[src/rtl/cpu_pkg.sv]
// Shared encodings for the multicycle CPU: PC source select, sequencer states
// and instruction size.
package cpu_pkg;

  localparam int INSTR_BYTES = 4;

  typedef enum logic [1:0] {
    PC_SEQ    = 2'b00,
    PC_BRANCH = 2'b01,
    PC_REG    = 2'b10,
    PC_JUMP   = 2'b11
  } pc_src_e;

  typedef enum logic [1:0] {
    ST_RUN    = 2'b00,
    ST_HALTED = 2'b01,
    ST_FAULT  = 2'b10
  } pc_state_e;

endpackage

[src/rtl/pc_target_gen.sv]
// Combinational next-address generation: sequential, branch, register and jump
// targets formed from the current PC, plus the misalignment flag.
module pc_target_gen
  import cpu_pkg::*;
#(
  parameter int ADDR_W      = 32,
  parameter int CHECK_ALIGN = 1
) (
  input  logic [ADDR_W-1:0] pc_i,
  input  logic [1:0]        pc_src_i,
  input  logic [ADDR_W-1:0] in_register_i,
  input  logic [15:0]       offset_i,
  input  logic [25:0]       index_i,
  output logic [ADDR_W-1:0] pc_plus4_o,
  output logic [ADDR_W-1:0] target_o,
  output logic              misaligned_o
);

  logic [ADDR_W-1:0] seq;
  logic [ADDR_W-1:0] branch;
  logic [ADDR_W-1:0] jump;
  logic [ADDR_W-1:0] branch_off;
  logic [ADDR_W-1:0] raw;

  assign seq        = pc_i + ADDR_W'(INSTR_BYTES);
  assign branch_off = {{(ADDR_W-18){offset_i[15]}}, offset_i, 2'b00};
  assign branch     = seq + branch_off;
  assign pc_plus4_o = seq;

  // At ADDR_W=28 the index fills the whole address; no PC region bits remain.
  if (ADDR_W == 28) begin : g_jump_narrow
    assign jump = {index_i, 2'b00};
  end else begin : g_jump_wide
    assign jump = {seq[ADDR_W-1:28], index_i, 2'b00};
  end

  always_comb begin
    raw = seq;
    case (pc_src_i)
      PC_SEQ:    raw = seq;
      PC_BRANCH: raw = branch;
      PC_REG:    raw = in_register_i;
      PC_JUMP:   raw = jump;
      default:   raw = seq;
    endcase
  end

  always_comb begin
    target_o     = raw;
    misaligned_o = 1'b0;
    if (CHECK_ALIGN != 0) begin
      misaligned_o = (raw[1:0] != 2'b00);
    end else begin
      target_o[1:0] = 2'b00;
    end
  end

endmodule

[src/rtl/pc_sequencer.sv]
// Program-counter unit for the multicycle CPU: PC register, strobe-gated update,
// and sticky halt / misalignment-fault states.
//
//   state     | meaning
//   ----------+-----------------------------------------------------------
//   ST_RUN    | normal operation, pc follows the strobes
//   ST_HALTED | halt requested; pc frozen until Reset
//   ST_FAULT  | misaligned target requested; pc and fault record frozen
module pc_sequencer
  import cpu_pkg::*;
#(
  parameter int          ADDR_W      = 32,
  parameter logic [31:0] RESET_PC    = 32'h0,
  parameter int          CHECK_ALIGN = 1
) (
  input  logic              CLK,
  input  logic              Reset,
  input  logic              PCWrite,
  input  logic              PCWriteCond,
  input  logic              Zero,
  input  logic              BranchNe,
  input  logic [1:0]        PCSrc,
  input  logic [ADDR_W-1:0] inRegister,
  input  logic [15:0]       offset,
  input  logic [25:0]       index,
  input  logic              Halt,
  output logic [ADDR_W-1:0] pc,
  output logic [ADDR_W-1:0] pcPlus4,
  output logic              halted,
  output logic              fault,
  output logic [ADDR_W-1:0] faultPC,
  output logic [ADDR_W-1:0] faultTarget
);

  if (ADDR_W < 28 || ADDR_W > 32) begin : g_bad_addr_w
    $error("pc_sequencer: ADDR_W must be in 28..32");
  end
  if (RESET_PC[1:0] != 2'b00) begin : g_bad_reset_pc
    $error("pc_sequencer: RESET_PC must be a multiple of 4");
  end

  localparam logic [ADDR_W-1:0] RESET_PC_W = RESET_PC[ADDR_W-1:0];

  pc_state_e         state_q;
  logic [ADDR_W-1:0] pc_q;
  logic [ADDR_W-1:0] fault_pc_q;
  logic [ADDR_W-1:0] fault_target_q;
  logic              halted_q;
  logic              fault_q;

  logic [ADDR_W-1:0] pc_d;
  logic              misaligned;
  logic              take;

  pc_target_gen #(
    .ADDR_W      (ADDR_W),
    .CHECK_ALIGN (CHECK_ALIGN)
  ) u_target_gen (
    .pc_i          (pc_q),
    .pc_src_i      (PCSrc),
    .in_register_i (inRegister),
    .offset_i      (offset),
    .index_i       (index),
    .pc_plus4_o    (pcPlus4),
    .target_o      (pc_d),
    .misaligned_o  (misaligned)
  );

  // PCWrite alone is enough to take, so it naturally dominates PCWriteCond.
  assign take = PCWrite | (PCWriteCond & (Zero ^ BranchNe));

  always_ff @(posedge CLK) begin
    if (Reset) begin
      state_q        <= ST_RUN;
      pc_q           <= RESET_PC_W;
      fault_pc_q     <= '0;
      fault_target_q <= '0;
      halted_q       <= 1'b0;
      fault_q        <= 1'b0;
    end else begin
      case (state_q)
        ST_RUN: begin
          if (Halt) begin
            state_q  <= ST_HALTED;
            halted_q <= 1'b1;
          end else if (take && misaligned) begin
            state_q        <= ST_FAULT;
            fault_q        <= 1'b1;
            fault_pc_q     <= pc_q;
            fault_target_q <= pc_d;
          end else if (take) begin
            pc_q <= pc_d;
          end
        end
        ST_FAULT: begin
          if (Halt) begin
            state_q  <= ST_HALTED;
            halted_q <= 1'b1;
          end
        end
        ST_HALTED: begin
        end
        default: begin
          state_q  <= ST_RUN;
          halted_q <= 1'b0;
        end
      endcase
    end
  end

  assign pc          = pc_q;
  assign halted      = halted_q;
  assign fault       = fault_q;
  assign faultPC     = fault_pc_q;
  assign faultTarget = fault_target_q;

endmodule

[config.mk]
export PLATFORM = asap7
export DESIGN_NAME = pc_sequencer
export DESIGN_NICKNAME = d
export VERILOG_FILES = /design/src/rtl/cpu_pkg.sv /design/src/rtl/pc_target_gen.sv /design/src/rtl/pc_sequencer.sv
export SDC_FILE = /design/constraint.sdc
export NUM_CORES = 1
export LEC_CHECK = 0
export BUFFER_PORTS_ARGS = -buffer_cell BUFx2_ASAP7_75t_R
export CELL_PAD_IN_SITES_DETAIL_PLACEMENT = 0
export CELL_PAD_IN_SITES_GLOBAL_PLACEMENT = 1
export CORE_AREA = 0.8 0.8 18 18.2
export CORNER = BC
export DETAILED_ROUTE_END_ITERATION = 12
export DIE_AREA = 0 0 18.8 19
export GPL_TIMING_DRIVEN = 0
export PLACE_DENSITY_LB_ADDON = 0.1
export SYNTH_ARGS = -nofsm -noshare
export SYNTH_HDL_FRONTEND = slang
export SYNTH_SLANG_ARGS = --single-unit
[constraint.sdc]
# times in ps, capacitances in fF
create_clock -name CLK -period 580 [get_ports CLK]
set_clock_uncertainty 20 [all_clocks]
set_input_delay 174 -clock CLK [delete_from_list [all_inputs] [get_ports CLK]]
set_output_delay 174 -clock CLK [all_outputs]
set_load 2 [all_outputs]
==> run metrics, run 1 <==
status=complete, no violations; worst hold start=pc[0]$_SDFFE_PP0P_; Area Overhead vs Synth=17.9%; sequential share of the synthesized area=0.233; first-pass GRT wire length=between 6000 and 7000 um; Reg area=29.2 um2; post-cts sizing count=0; R2R Path Start=pc[2]$_SDFFE_PP0P_; DR vias=11,780; die width=around 19 um; Layout fillers=1,764; Tightest Pin Transition=72.7 ps; Slew headroom=0.773; worst-path maximum fanout=9; setup violators final=0; number of global-route vias before repair=10,191; Seq cells post-synth=100; syn avg cell area=approximately 0.12 um2; row count=64; boundary pin count=213; crit end category=output pin; routability cong.=0.599; Clock Pin Slew Worst Setup and Hold Paths=30 ps; Synth top area share=0.233; PwrDens=between 5000 and 6000 nW/um2; CP startpoint kind=flop; Hold Fails Final Rpt=0; pin count of the biggest net entering global routing=20; Gate Count Post-Synth=1,085; fin crit period=556 ps; Crit Path Category=flop to output pin; final setup margin=23.7 ps; hold_buf cts=0; CP Launch Point=pc[2]$_SDFFE_PP0P_; area of the multi-input gates=83.5 um2; hold crit path type=flop to flop; clock latency on the worst-skew pair=between 50 and 60 ps; Synth Cell Area=125 um2; antenna diode count=0; Yosys top cell by area=DFFHQNx1; DRC=0; final worst-path cycle share=0.959; root buffer cell=BUFx4; Async SR Flop Fraction=0; Lkg Pwr=101 nW; Die Area=357 um2; post-placement setup slack=about 28 ps; area of the core=297 um2; clock sinks=100; routed len/inst=~3.0 um; Peak VDD IR=1700 uV; postcts setup bufs=0; Via density=roughly 8.2; Yosys warning count=1; Worst Path Required=about 390 ps; GRT Total Usage=0.144; die height=19 um; clock buffer depth=2; main flop type after synthesis=DFFHQNx1; Max Cap Viol=0; RSZ-0062 raised after global routing=false; DR iter-0 viols=around 400; hold depth=2; Fin Setup TNS=0 ps; fin. max-slew vios=0; post-route antenna net violation count=0; dpl hpwl=3380 um; f_max=1800 MHz; CP Data Arrival Time=362 ps; worst reg2reg path depth=17; synth unique cells=47; first drt pass iteration count=4; synth top area cells=DFFHQNx1, AO21x1, OA211x2; # H-tree levels=3; Nets=1,391; TritonCTS Buffers=9; port bufs=approximately 210; initial core utilization=0.422; share of layout cells above drive strength 1=0.464; Syn Nets=1,169; gr ovfl total=0; CTS tree=built; aggregate routed wire length=4360 um
-- worst max-delay path, stage by stage (launching register included) --
cell	delay (ps)
DFFHQNx1	42
BUFx3	22
OR5x1	32
BUFx6f	17
OR3x1	32
OR4x1	31
BUFx2	25
OR3x1	34
NOR2x1	12
XNOR2x2	31
BUFx2	18
-- final cells by class --
cell class | count | share of cell area
clock buffer | 11 | 0.0122
tap | 128 | 0.0253
multi-input combinational | 762 | 0.566
inverter | 143 | 0.0428
buffer | 80 | 0.0420
sequential | 100 | 0.198
clock inverter | 5 | 0.00979
timing repair buffer | 211 | 0.104
-- per-layer routing --
metal / vias up / GRT usage / wire (um)
M6: 0 / 0 / 0
M7: - / 0 / 0
M4: 123 / 0.0340 / 471
M5: 0 / 0.0218 / 85
M1: 4261 / - / -
M2: 6526 / 0.359 / 1770
M3: 870 / 0.284 / 2030
-- Yosys cell counts (29+ instances only) --
cell / number
INVx1: 141
AO21x1: 140
DFFHQNx1: 100
OA211x2: 82
BUFx2: 69
NAND2x1: 64
AND2x2: 57
XNOR2x2: 51
OA21x2: 42
OR3x1: 41
NOR2x1: 29
OR4x1: 29
-- layout by cell type (no fill, tap or decap), types with 7 or more instances in the layout --
| cell | instances |
|---|---|
| AND5x1 | 7 |
| OR5x1 | 8 |
| BUFx3 | 7 |
| AND2x2 | 57 |
| OA21x2 | 42 |
| XNOR2x2 | 51 |
| BUFx4 | 9 |
| NAND2x1 | 64 |
| AO22x1 | 17 |
| AOI21x1 | 22 |
| BUFx2 | 280 |
| OAI21x1 | 21 |
| OA31x2 | 9 |
| INVx1 | 141 |
| XOR2x2 | 7 |
| AO32x1 | 10 |
| DFFHQNx1 | 100 |
| AO221x1 | 7 |
| NOR2x1 | 29 |
| OR4x1 | 29 |
| MAJx2 | 7 |
| AO21x1 | 140 |
| AND4x1 | 14 |
| OA211x2 | 82 |
| AND3x1 | 27 |
| OR2x2 | 23 |
| OR3x1 | 41 |
| AOI211x1 | 9 |
-- per-stage QoR --
stage | hold slack [ps] | std cells | cell area [um2] | utilization | power, mW
floorplan | 20.2 | 1085 | 125 | - | 0.565
global placement | 21.3 | 1424 | 144 | 0.486 | 0.644
detailed placement | 21.6 | 1424 | 144 | 0.486 | 0.645
CTS | 22.8 | 1440 | 148 | 0.497 | 0.842
global route | 24.8 | 1440 | 148 | 0.497 | 0.865
finish | 23.1 | 1440 | 148 | 0.497 | 0.847
-- worst paths after layout --
kind                         end  slack [ps]
max                  pcPlus4[30]          24
min           pc[0]$_SDFFE_PP0P_          23
max reg2reg  pc[23]$_SDFFE_PP0P_         125
min reg2reg   pc[0]$_SDFFE_PP0P_          23
-- flip-flops by register name (all words and copies together) (netlist names) --
signal       count
state_q          2
faultTarget     32
faultPC         32
halted           1
pc              32
fault            1
-- power by group --
group          switching, mW  internal, mW
clock network          0.115        0.0936
logic                  0.181         0.166
registers             0.0106         0.281
total                  0.307         0.540
-- logic make-up after synthesis --
group	Yosys count	synth area share
AO/OA/AOI/OAI	384	0.350
AND/OR/NAND/NOR	310	0.231
buffers and inverters	223	0.100
flip-flops	100	0.233
XOR/XNOR	60	0.0771
adder cells (fa/ha/maj)	8	0.00897
Note: power is estimated with default switching activity, not from simulation.
==> run 2: changes to the inputs <==
Settings changed: SETUP_SLACK_MARGIN from default to 40.0.
==> run 2 against run 1 <==
Register-to-register slack worse by 16 ps. Critical path type unchanged. Largest cell class unchanged. Routed wire length is 0.23% higher. Die area stayed put. Highest routed layer unchanged. Largest power group unchanged.
==> run metrics, run 2 (synthesis gave the netlist of run 1 again) <==
Die Area=357 um2 (unchanged); final worst-path cycle share=0.915 (-0.0444); fin crit period=531 ps (-25.7 ps); Max Cap Viol=0 (unchanged); RSZ-0062 raised after global routing=false; Critical Path Max Stage Delay=41 ps (about the same); worst-path maximum fanout=6 (-3); row count=64 (unchanged); Area Overhead vs Synth=19.6%; die height=19 um (unchanged); flop-to-flop setup slack=109 ps (-16 ps); # H-tree levels=3 (unchanged); die width=18.8 um (unchanged); pin count of the biggest net entering global routing=20 (unchanged); Switch Pwr=0.309 mW (+0.52%); final setup margin=49.4 ps (+25.7 ps); power share of the clock group=0.245 (about the same); area of the core=297 um2 (unchanged); Crit Path Category=flop to output pin; Fin Setup TNS=0 ps (unchanged); Worst Path Required=386 ps (about the same); CP startpoint kind=flop; TritonCTS Buffers=9 (unchanged); Hold Fails Final Rpt=0 (unchanged); Hold Path Sink=pc[1]$_SDFFE_PP0P_; routed len/inst=2.99 um (-1.3%); clock latency on the worst-skew pair=54 ps (about the same); Gate power share=0.414 (+0.004); number of global-route vias before repair=10,191 (unchanged); worst path cell trace=BUFx6f > OR5x1 > BUFx6f > OR3x2 > OR4x1 > BUFx6f > OR3x2 > NOR2x1 > XNOR2x2 > BUFx2; sequential share of power=0.341 (-0.003); Layout fillers=1,768 (+0.23%); antenna diode count=0 (unchanged); root buffer cell=BUFx4; aggregate routed wire length=4370 um (+0.23%); dpl hpwl=3380 um (unchanged); GRT Total Usage=0.144 (unchanged); Critical Path Slowest Stage Cell=DFFHQNx1; Nets=1,413 (+1.6%); Slew headroom=0.771 (-0.00180); R2R Path Start=pc[2]$_SDFFE_PP0P_; PwrDens=5700 nW/um2 (-0.66%); gr ovfl total=0 (unchanged); most frequent cells in the layout=BUFx2, INVx1, AO21x1; Clock Pin Slew Worst Setup and Hold Paths=29 ps (about the same); Tightest Pin Transition=73.3 ps (+0.577 ps); DRC=0 (unchanged); hold crit path type=flop to flop; post-route antenna net violation count=0 (unchanged); Sw Ratio=0.361 (-0.000931); hold_buf cts=0 (unchanged); first-pass GRT wire length=6160 um (unchanged); boundary pin count=213 (unchanged); Peak VDD IR=1710 uV (+0.42%); worst reg2reg path depth=19 (+2); share of layout cells above drive strength 1=0.475 (+0.0111); port bufs=211 (unchanged); Int Pwr=0.545 mW (+0.92%); DR iter-0 viols=364 (-9.5%); hold depth=2 (unchanged); setup violators final=0 (unchanged); fin. max-slew vios=0 (unchanged); DR vias=11,761 (-0.16%); crit end category=output pin; post-placement setup slack=27.7 ps (unchanged); initial core utilization=0.422 (unchanged); Reg-to-Reg End=pc[23]$_SDFFE_PP0P_; clock buffer depth=2 (unchanged); routability cong.=0.599 (unchanged); CP Data Arrival Time=337 ps (-26 ps); Lkg Pwr=104 nW (+3.3%); status=complete, no violations; CP most frequent cell=BUFx6f; leading cell type in the layout, fill and taps excluded=BUFx2; f_max=1880 MHz (+4.9%); first drt pass iteration count=4 (unchanged); CTS tree=built; worst hold start=pc[1]$_SDFFE_PP0P_; Via density=8.04 (-1.7%); clock sinks=100 (unchanged)
## run 2: worst max-delay path by stage
stage	cells after the start	end	from
floorplan	15	faultTarget[23]$_SDFFE_PP0P_	offset[0]
global placement	16	pc[23]$_SDFFE_PP0P_	offset[0]
CTS	9	pcPlus4[30]	pc[5]$_SDFFE_PP0P_
detailed placement	16	pc[23]$_SDFFE_PP0P_	offset[0]
finish	10	pcPlus4[30]	pc[4]$_SDFFE_PP0P_
global route	10	pcPlus4[30]	pc[4]$_SDFFE_PP0P_
## run 2: critical path, delay by kind of cell (launching register included)
kind	cells	cell delay, ps
buf+inv	4	67
simple gates	5	138
flops	1	41
xor+xnor	1	30
## run 2: layer usage
metal	wire [um]	global-route usage
M2	1770	0.359
M7	0	0
M4	470	0.0340
M6	0	0
M3	2040	0.284
M5	85	0.0218
## run 2: what timing repair did
item / in CTS / in global routing
gates resized for setup: 4 / 3
setup endpoints to repair: 3 / 3
setup buffers: 0 / 22
pin swaps: 0 / 4
## run 2: final cells by class
cell class	instances	area (um2)	share of cell area
buffer	80	6.36	0.0425
timing repair buffer	233	17.3	0.116
tap	128	3.73	0.0249
inverter	143	6.31	0.0422
sequential	100	29.2	0.195
multi-input combinational	762	83.5	0.558
clock buffer	11	1.79	0.0120
clock inverter	5	1.44	0.00965
## run 2: power groups by stage
stage	Combinational, mW	Clock (mW)	Sequential [mW]
floorplan	0.266	0	0.300
global placement	0.343	0	0.301
detailed placement	0.343	0	0.301
CTS	0.344	0.207	0.291
global route	0.365	0.214	0.292
finish	0.353	0.209	0.291
## run 2: stage by stage
stage | total power, mW | utilization | cell area [um2] | hold slack (ps) | instances
5_1_grt | 0.871 | 0.504 | 150 | 24.8 | 1462
3_5_place_dp | 0.645 | 0.486 | 144 | 21.6 | 1424
3_3_place_gp | 0.644 | 0.486 | 144 | 21.3 | 1424
6_report | 0.854 | 0.504 | 150 | 23.2 | 1462
4_1_cts | 0.842 | 0.497 | 148 | 22.8 | 1440
2_1_floorplan | 0.565 | - | 125 | 20.2 | 1085
==> run 3: changes to the inputs <==
Settings changed: CORE_AREA 0.8 0.8 18 18.2 to 0.8 0.8 23.3 23.5, DIE_AREA 0 0 18.8 19 to 0 0 24.1 24.3.
==> run 3 against run 2 <==
Sequential power hardly changed. Power is 7.9% higher. Cell count is 2.1% higher. Register-to-register slack better by 17 ps. Final area is 0.45% higher. Worst hold slack worse by 1.3 ps. Die area is 64% higher. Clock power is 30% higher. Critical path depth stayed put. Largest cell class unchanged.
==> run metrics, run 3 (synthesis gave the netlist of run 1 again) <==
status=complete, no violations; M4 wire len=393 um (-16%); initial core utilization=0.246 (-0.176); worst path cell trace=BUFx6f > OR5x1 > BUFx6f > OR3x2 > OR4x1 > BUFx6f > OR3x2 > NOR2x1 > XNOR2x2 > BUFx2; area of the core=509 um2 (+72%); CP Launch Point=pc[4]$_SDFFE_PP0P_; DR vias=11,899 (+1.2%); number of global-route vias before repair=10,270 (+0.78%); Gate power share=0.386 (-0.028); hold depth=2 (unchanged); wl on M2=2380 um (+35%); dpl hpwl=4230 um (+25%); RSZ-0062 raised after global routing=false; TritonCTS Buffers=9 (unchanged); Top Layer Used=M5; routed wl M3=2510 um (+23%); GRT Total Usage=0.108 (-0.0360); most frequent cells in the layout=BUFx2, INVx1, AO21x1; clock buffer depth=2 (unchanged); root buffer cell=BUFx8; Sw Ratio=0.331 (-0.0304); Critical Path Slowest Stage Cell=DFFHQNx1; PwrDens=6130 nW/um2 (+7.4%); port bufs=211 (unchanged); routability cong.=0.595 (-0.58%); Tightest Pin Transition=73.2 ps (-0.157 ps); hold crit path type=flop to flop; fin. max-slew vios=0 (unchanged); Lkg Pwr=104 nW (+0.18%); clock sinks=100 (unchanged); CP most frequent cell=BUFx6f; Hold Fails Final Rpt=0 (unchanged); Critical Path Max Stage Delay=38 ps (-3 ps); Reg-to-Reg End=faultTarget[23]$_SDFFE_PP0P_; Placed Area=145 um2 (+0.81%); first-pass GRT wire length=7250 um (+18%); fin crit period=532 ps (+1.26 ps); Slew headroom=0.771 (about the same); gr ovfl total=0 (unchanged); Die Area=586 um2 (+64%); CTS tree=built; routed len/inst=3.61 um (+21%); Fin Setup TNS=0 ps (unchanged); leading cell type in the layout, fill and taps excluded=BUFx2; Nets=1,404 (-0.64%); final worst-path cycle share=0.917 (+0.00218); CP Data Arrival Time=338 ps (about the same); worst-path maximum fanout=9 (+3); f_max=1880 MHz (-0.24%); antenna diode count=0 (unchanged); Clock Pin Slew Worst Setup and Hold Paths=16 ps (-13 ps); share of layout cells above drive strength 1=0.472 (-0.00356); first drt pass iteration count=3 (-1); aggregate routed wire length=5390 um (+23%); DR iter-0 viols=200 (-45%); setup violators final=0 (unchanged); row count=84 (+31%); Area Overhead vs Synth=20.1%; Via density=7.97 (-0.93%); # H-tree levels=3 (unchanged); crit end category=output pin; R2R Path Start=pc[2]$_SDFFE_PP0P_; Hold Path Sink=pc[1]$_SDFFE_PP0P_; Crit Path Category=flop to output pin; flop-to-flop setup slack=126 ps (+17 ps); hold_buf cts=0 (unchanged); Power, Total=0.921 mW (+7.9%); Int Pwr=0.616 mW (+13%); Peak VDD IR=2240 uV (+31%); die width=24.1 um (+28%); boundary pin count=213 (unchanged); power share of the clock group=0.296 (+0.051); worst hold start=pc[1]$_SDFFE_PP0P_; DRC=0 (unchanged); worst reg2reg path depth=18 (-1); Worst Path Required=386 ps (about the same); CP startpoint kind=flop; die height=24.3 um (+28%); Switch Pwr=0.305 mW (-1.2%); clock latency on the worst-skew pair=45 ps (-8 ps); post-route antenna net violation count=0 (unchanged); pin count of the biggest net entering global routing=17 (-15%); sequential share of power=0.318 (-0.023); final instance area=150 um2 (+0.45%); Max Cap Viol=0 (unchanged)
-- run 3: changes by cell type in the layout (fill, tap and decap cells not counted), sizes merged --
cell,delta
CKINVDC,-4
BUF,-5
-- run 3: repair_timing --
item	in CTS	in global routing
cloned	0	0
resized for setup	3	4
endpoints found under the setup margin	3	2
pin swaps	1	3
setup buffers	1	12
-- run 3: how the worst max path moves through the flow --
stage               cells after the start  slack (ps)                            to
floorplan                              15          77  faultTarget[23]$_SDFFE_PP0P_
global placement                       16          25  faultTarget[23]$_SDFFE_PP0P_
detailed placement                     16          25           pc[23]$_SDFFE_PP0P_
CTS                                    10          41                   pcPlus4[30]
global route                           10          41                   pcPlus4[30]
finish                                 10          48                   pcPlus4[30]
-- run 3: power groups by stage --
stage,Sequential (mW),Combinational [mW],Clock (mW)
finish,0.293,0.356,0.272
CTS,0.293,0.354,0.275
global route,0.293,0.370,0.282
floorplan,0.300,0.266,0
detailed placement,0.302,0.353,0
global placement,0.302,0.353,0
-- run 3: worst max-delay path, delay by kind of cell, from the launching register on --
family	cells	cell delay (ps)
simple gates	5	143
buf+inv	4	70
flops	1	38
xor+xnor	1	30
-- run 3: area by class of cell --
cell class                 count  area (um2)
buffer                        80        6.36
clock buffer                  15        3.43
timing repair buffer         224        16.5
fill                        2601         359
clock inverter                 1       0.102
sequential                   100        29.2
multi-input combinational    762        83.5
tap                          168        4.90
inverter                     143        6.31
-- run 3: routing by layer --
layer  GRT usage  vias up
M3         0.214      702
M2         0.262     6776
M5        0.0151        0
M4        0.0325      133
M7             0        -
M1             -     4288
M6             0        0
-- run 3: metrics by stage --
| step | cells | hold WS, ps | utilization | worst slack (ps) |
|---|---|---|---|---|
| 2_1_floorplan | 1085 | 20.2 | - | 77.5 |
| 3_3_place_gp | 1464 | 21.2 | 0.285 | 24.9 |
| 3_5_place_dp | 1464 | 21.0 | 0.285 | 25.2 |
| 4_1_cts | 1481 | 21.8 | 0.293 | 41.1 |
| 5_1_grt | 1493 | 22.9 | 0.295 | 40.6 |
| 6_report | 1493 | 21.9 | 0.295 | 48.1 |
